$ cat config.mk
export PLATFORM = ihp-sg13g2
export DESIGN_NAME = clk_int_div
export DESIGN_NICKNAME = d
export VERILOG_FILES = /design/src/rtl/clk_int_div.sv
export SDC_FILE = /design/constraint.sdc
export NUM_CORES = 1
export LEC_CHECK = 0
export ABC_AREA = 1
export BUFFER_PORTS_ARGS = -buffer_cell sg13g2_buf_2
export CAP_MARGIN = 25
export CORE_MARGIN = 24
export CORE_UTILIZATION = 30
export DETAILED_ROUTE_END_ITERATION = 12
export SYNTH_ARGS = -nofsm -noshare
export SYNTH_HDL_FRONTEND = slang
export SYNTH_SLANG_ARGS = --single-unit
$ cat constraint.sdc
create_clock -name clk_i -period 2 [get_ports clk_i]
set_clock_uncertainty 0.1 [all_clocks]
set_input_delay 0.4 -clock clk_i [delete_from_list [all_inputs] [get_ports clk_i]]
set_output_delay 0.4 -clock clk_i [all_outputs]
set_load 0.02 [all_outputs]
$ cat src/rtl/clk_int_div.sv
// Programmable integer clock divider: divided clock plus one-cycle enable strobe.
// Ratio updates use valid/ready and are applied only on a period boundary.
//
// Ports:
//   clk_i        source clock, all logic on its rising edge
//   rst_i        synchronous active-high reset
//   div_valid_i  new ratio offered
//   div_i        offered ratio (values below 2 are clamped to 2)
//   div_ready_o  update slot free
//   cur_div_o    ratio currently in effect
//   clk_o        divided clock, high for floor(N/2) of every N cycles
//   div_en_o     strobe in the first high cycle of each divided period
//   gate_i       request clean stop at the next period boundary (macro only)
//   gated_o      divider stopped (macro only)
//
// Optional feature: define CLK_INT_DIV_GATE_EN to add gate_i/gated_o.

module clk_int_div #(
    parameter int unsigned DIV_WIDTH = 8,
    parameter int unsigned RST_DIV   = 2
) (
    input  logic                 clk_i,
    input  logic                 rst_i,
    input  logic                 div_valid_i,
    input  logic [DIV_WIDTH-1:0] div_i,
    output logic                 div_ready_o,
    output logic [DIV_WIDTH-1:0] cur_div_o,
    output logic                 clk_o,
    output logic                 div_en_o
`ifdef CLK_INT_DIV_GATE_EN
    ,
    input  logic                 gate_i,
    output logic                 gated_o
`endif
);

    localparam logic [DIV_WIDTH-1:0] RstDiv = DIV_WIDTH'(RST_DIV);
    localparam logic [DIV_WIDTH-1:0] MinDiv = DIV_WIDTH'(2);

    logic [DIV_WIDTH-1:0] cnt_q;
    logic [DIV_WIDTH-1:0] cnt_d;
    logic [DIV_WIDTH-1:0] cnt_step;
    logic [DIV_WIDTH-1:0] n_q;
    logic [DIV_WIDTH-1:0] n_d;
    logic [DIV_WIDTH-1:0] pend_val_q;
    logic [DIV_WIDTH-1:0] pend_val_d;
    logic                 pend_q;
    logic                 pend_d;
    logic                 clk_q;
    logic                 clk_d;
    logic                 en_q;
    logic                 en_d;
    logic                 wrap;
    logic                 xfer;
    logic                 apply;

`ifdef CLK_INT_DIV_GATE_EN
    typedef enum logic {
        RUN,
        GATED
    } gate_state_e;

    gate_state_e state_q;
    gate_state_e state_d;
`endif

    always_comb begin
        cnt_step = (cnt_q == n_q - DIV_WIDTH'(1)) ? '0
                                                   : cnt_q + DIV_WIDTH'(1);
        wrap     = (cnt_step == '0);
        xfer     = div_valid_i & ~pend_q;
        // A value accepted on this edge has pend_q low, so it can
        // never be applied on the same edge it was accepted.
        apply    = pend_q & wrap;
`ifdef CLK_INT_DIV_GATE_EN
        // While stopped there is no period to protect.
        if (state_q == GATED) begin
            apply = pend_q;
        end
`endif
        cnt_d      = cnt_step;
        n_d        = apply ? pend_val_q : n_q;
        pend_d     = xfer | (pend_q & ~apply);
        pend_val_d = pend_val_q;
        if (xfer) begin
            pend_val_d = (div_i < MinDiv) ? MinDiv : div_i;
        end
        // Compare against the ratio of the period being entered.
        clk_d = (cnt_step < (n_d >> 1));
        en_d  = wrap;
`ifdef CLK_INT_DIV_GATE_EN
        state_d = state_q;
        unique case (state_q)
            RUN: begin
                if (wrap && gate_i) begin
                    state_d = GATED;
                    cnt_d   = '0;
                    clk_d   = 1'b0;
                    en_d    = 1'b0;
                end
            end
            GATED: begin
                // Leaving GATED lands in the exact post-reset state.
                cnt_d = '0;
                clk_d = 1'b0;
                en_d  = 1'b0;
                if (!gate_i) begin
                    state_d = RUN;
                end
            end
        endcase
`endif
    end

    always_ff @(posedge clk_i) begin
        if (rst_i) begin
            cnt_q      <= '0;
            n_q        <= RstDiv;
            pend_q     <= 1'b0;
            pend_val_q <= RstDiv;
            clk_q      <= 1'b0;
            en_q       <= 1'b0;
`ifdef CLK_INT_DIV_GATE_EN
            state_q    <= RUN;
`endif
        end else begin
            cnt_q      <= cnt_d;
            n_q        <= n_d;
            pend_q     <= pend_d;
            pend_val_q <= pend_val_d;
            clk_q      <= clk_d;
            en_q       <= en_d;
`ifdef CLK_INT_DIV_GATE_EN
            state_q    <= state_d;
`endif
        end
    end

    assign div_ready_o = ~pend_q;
    assign cur_div_o   = n_q;
    assign clk_o       = clk_q;
    assign div_en_o    = en_q;
`ifdef CLK_INT_DIV_GATE_EN
    assign gated_o     = (state_q == GATED);
`endif

endmodule

# == Yosys cells after proc, flatten, opt, wreduce, memory -nomap -nowiden ==
# Cells that the tools add are included.
# totals
ff_bits,27
input_bits,11
wordCells,22
# classes
add_sub_neg,2
n_lt_le_gt_ge,2
eq_ne,1
n_mux,3
bitwise_logic,6
n_reduce_logical,1
# ops
op,n
two-way mux 8 bit,3
"adder 8 x 1 -> 8 bit, second input constant",1
equality test 8 bit,1
logical NOT 8 bit,1
"less-than comparator 8 x 2 -> 1 bit, second input constant",1
less-than comparator 8 x 7 -> 1 bit,1
"subtractor 8 x 1 -> 8 bit, second input constant",1
bitwise AND 1 bit,3
NOT 1 bit,2
OR 1 bit,1

# == Logic depth before layout (Yosys ltp) ==
# logic_depth
ltp_word,8
depth_mapped,22
mapped_depth_nobuf,22

# == Worst setup path after synthesis ==
# OpenSTA, ideal clock, no wires.
# synth_path
path_type,register to register
start,"reg n_q[1], in the netlist cur_div_o[1]"
end,"reg clk_q, in the netlist clk_o"
setup_time_ns,0.122
arrival_ns,1.602
path_slack_ns,0.176
stages_incl_launch_ff,18
path_buffers,1
synth_period_minus_slack_ns,1.824
cell_sequence,dfrbpq_1 > nor2_2 > nand3_1 > nor2_2 > nand2_2 > nand2_1 > xnor2_1 > nor2_2 > nand2_2 > o21ai_1 > nand3_1 > buf_4 > o21ai_1 > a21oi_1 > nand2_1 > nand2_1 > nand2_2 > a21oi_2
# synth_between
elab_chain_len,7
# synth_rtl
item,line_no,text
start: declaration,43,logic [DIV_WIDTH-1:0] n_q;
start signal: assignment,118,n_q <= RstDiv;
start signal: assignment,128,n_q <= n_d;
subtractor 8 x 1 -> 8 bit,68,cnt_step = (cnt_q == n_q - DIV_WIDTH'(1)) ? '0
equality test 8 bit,68,
two-way mux 8 bit,68,
logical NOT 8 bit,70,wrap = (cnt_step == '0);
bitwise AND 1 bit,74,apply = pend_q & wrap;
two-way mux 8 bit,82,n_d = apply ? pend_val_q : n_q;
less-than comparator 8 x 7 -> 1 bit *,89,clk_d = (cnt_step < (n_d >> 1));
end signal: assignment,131,clk_q <= clk_d;
end: declaration,49,logic clk_q;
# Mark *: on every way between the ends. The rest lies on a longest branch, timed or not.
# A chain may end at the register's enable or synchronous reset.

# == Worst setup path after layout ==
# Same ends and word-level chain as after synthesis.

==> results.txt <==
----------------------------------------------------
[Floorplan]
  Y dimension of the die ... 146 um
  Std-Cell Core Area ... 0.00930 mm2
  Die Wd ... 146 um
  Full die area ... 0.0215 mm2
  Std cell rows ... 25
  Number of placed I/O pins ... 22
  Starting Density ... 0.313
  Tapcell Cnt ... 0

[Worst setup path]
  Worst setup slack for register-to-register paths ... 10 ps
  Length in cells of the worst reg-to-reg path ... 21
  Crit path arrival time ... 1970 ps
  WS Path Type ... reg2reg
  Top fanout value on the critical path ... 5
  Endpoint type of the worst setup path ... register
  Startpoint type of the worst setup path ... register
  Terminus of the critical flop-to-flop path ... clk_o
  Worst reg2reg path startpoint ... cur_div_o[1]
  Crit path required time ... 1980 ps

[Clock network]
  Count of clock tree sinks ... 27
  Worst skew pair latency ... 200 ps
  Total of hold buffers inserted after clock tree synthesis ... 0
  Number of H-tree levels ... 2
  CTS tree ... done
  Clock root cell ... sg13g2_buf_4
  Longest Clk Path Bufs ... 2
  Number of buffers created by CTS ... 5
  Clock transition at the register clock pins on the worst setup and hold paths after CTS ... 50 ps

[Logic synthesis]
  Leading post-synthesis cells by cell area ... sg13g2_dfrbpq_1, sg13g2_nand2_1, sg13g2_nor2_1, sg13g2_inv_1, sg13g2_o21ai_1
  Post-Synthesis Cell Area ... 0.00291 mm2
  Largest area contributor in the netlist ... sg13g2_dfrbpq_1
  Synthesized area divided by synthesized cell count ... 13.4 um2
  Yosys warnings ... 1
  Number of library cell types mapped by synthesis ... 24
  Synthesis-stage register bit count ... 27
  Post-synthesis instance total ... 217
  Sequential fraction of the synthesis area ... 0.455
  Top cell type's share of synthesized area ... 0.455

[Global routing]
  Vias in the first global route ... 1449
  Global-route wire length before repair ... 8.26 mm
  Pin count of the biggest net entering global routing ... 9
  Total Routing Usage GR ... 0.0338
  Overflow left after global routing ... 0
  Antenna violations before repair ... 0

[Layout]
  Most used cells in the layout excluding fill and tap cells ... sg13g2_inv_1, sg13g2_nand2_1, sg13g2_tiehi, sg13g2_buf_1, sg13g2_dfrbpq_1
  Share of post-route cells with drive strength above 1 ... 0.227
  Final-stage net count ... 307
  Layout filler cell count ... 611
  Syn-to-layout area delta ... 24.4%
  Antenna diode count ... 0
  Fin area ... 0.00362 mm2

[Placement]
  Pre-CTS WS ... 0.243 ps
  Detailed placement HPWL ... 4.33 mm
  Count of input and output buffers ... 21
  Gp weighted congestion ... 0.494
  Area of placed instances ... 0.00332 mm2

[Worst hold path]
  Hold path endpoint ... pend_val_q[4]
  Worst min path class ... reg2reg
  Hold Crit Start ... pend_val_q[4]
  Hold Crit Depth ... 2

[Timing]
  Final slew viol count ... 0
  Post-layout min period ... 1990 ps
  Final setup violation count ... 0
  Worst slew margin relative to its limit ... 0.928
  Unrepaired setup endpoints after global routing ... true
  Final WS setup ... 10.6 ps
  Endpoints failing hold ... 0
  Max frequency ... 0.503 GHz
  Max-fanout violation count ... 0
  Transition time of the tightest slew-check pin ... 180 ps
  Period Utilization, post-route ... 0.995

[Detailed routing]
  Final routed DRC violation total ... 0
  DR vias/cell ... 5.01
  Number of iterations in the first detailed-routing pass ... 4
  Wire per inst ... 18.5 um
  Drt total wl ... 5.46 mm
  DR iter-0 viols ... 86
  Antenna Nets Post-Route ... 0
  Number of vias after detailed routing ... 1478

[Power]
  Leak Pwr ... 367 nW
  PD cells ... 508 mW/mm2
  Largest vdd supply drop ... 0.00348 V

[Run]
  Count of maximum capacitance violations ... 0

[Outcome]
  Status ... complete, no violations

----------------------------------------------------
## kinds of logic after synthesis
| kind of cell | synth area share |
|---|---|
| buffers and inverters | 0.0786 |
| flip-flops | 0.455 |
| XOR/XNOR | 0.0449 |
| other | 0.00250 |
| AO/OA/AOI/OAI | 0.118 |
| AND/OR/NAND/NOR | 0.301 |
## metal layers
layer	track usage	wire length, um	vias up
Metal2	0.0820	2880	622
Metal3	0.0560	2450	24
Metal5	0	0	-
Metal1	-	-	832
Metal4	0	133	0
## worst max-delay path, cell delays in order, from the launching register on
cell and delay [ps]:
sg13g2_dfrbpq_2 200, sg13g2_nor2_2 80, sg13g2_buf_2 100, sg13g2_nand4_1 160, sg13g2_nand2_1 70, sg13g2_xnor2_1 100, sg13g2_nand2_2 70, sg13g2_nor2_2 90
sg13g2_nand2_2 90, sg13g2_buf_1 80, sg13g2_o21ai_1 50, sg13g2_nand2_1 90, sg13g2_nor2b_2 90, sg13g2_nand3_1 120, sg13g2_nand2_2 70, sg13g2_nor2_2 40
sg13g2_nor2_2 70, sg13g2_nand2_2 50, sg13g2_nand2_2 30, sg13g2_nand2_2 40, sg13g2_nand2_2 40, sg13g2_a21oi_2 50
## Yosys cell counts
cell,instances
sg13g2_nand2_1,42
sg13g2_inv_4,1
sg13g2_nor3_1,3
sg13g2_a21oi_1,12
sg13g2_buf_4,1
sg13g2_nand2_2,9
sg13g2_o21ai_1,18
sg13g2_nand2b_1,2
sg13g2_dfrbpq_1,27
sg13g2_nor4_1,1
sg13g2_inv_1,32
sg13g2_nand4_1,2
sg13g2_nor2_2,4
sg13g2_nor2b_2,2
sg13g2_nor2_1,26
sg13g2_inv_2,1
sg13g2_nand3_1,11
sg13g2_xnor2_1,9
sg13g2_a21oi_2,2
sg13g2_a22oi_1,4
sg13g2_nor2b_1,2
sg13g2_buf_1,3
sg13g2_and2_1,2
sg13g2_tiehi,1
## power breakdown
part	internal, W	switching, W
clock	0.0000941	0.000113
combinational	0.000295	0.000425
sequential	0.000862	0.0000472
## state kept, by name, summed over array words and instances, names as in the netlist
name	count
pend_q	1
cur_div_o	8
cnt_q	8
pend_val_q	8
div_en_o	1
clk_o	1
## final cells by class
cell class              instances  area (um2)  area share
flip-flops and latches         27        1330       0.367
multi-input cells             151        1410       0.389
tie cells                      27         196      0.0542
clock inverters                 1        5.44     0.00150
clock buffers                   5        72.6      0.0201
repair buffers                 50         412       0.114
inverters                      34         198      0.0547
## metrics by stage
stage | utilization | instances | setup TNS [ps] | power, W | hold WS, ps
4_1_cts | 0.370 | 281 | 0 | 0.00174 | 201
6_report | 0.389 | 295 | 0 | 0.00184 | 200
3_3_place_gp | 0.357 | 269 | 0 | 0.00150 | 186
2_1_floorplan | - | 243 | 0 | 0.00134 | 167
5_1_grt | 0.389 | 295 | -147 | 0.00196 | 221
3_5_place_dp | 0.357 | 269 | 0 | 0.00150 | 187
## worst max path at each step
stage / start / endpoint / slack (ps) / cells past startpoint
2_1_floorplan: cur_div_o[1] / clk_o / 180 / 17
3_3_place_gp: cur_div_o[1] / clk_o / 100 / 20
3_5_place_dp: cur_div_o[1] / clk_o / 0.2 / 20
4_1_cts: cur_div_o[1] / clk_o / 9 / 20
5_1_grt: cur_div_o[1] / clk_o / -150 / 20
6_report: cur_div_o[1] / clk_o / 10 / 21
## what timing repair did
action / 4_1_cts / 5_1_grt
pin swaps: 3 / 18
endpoints found under the setup margin: 1 / 3
resized for setup: 0 / 21
setup buffers: 6 / 15
(Power assumes the default switching activity.)
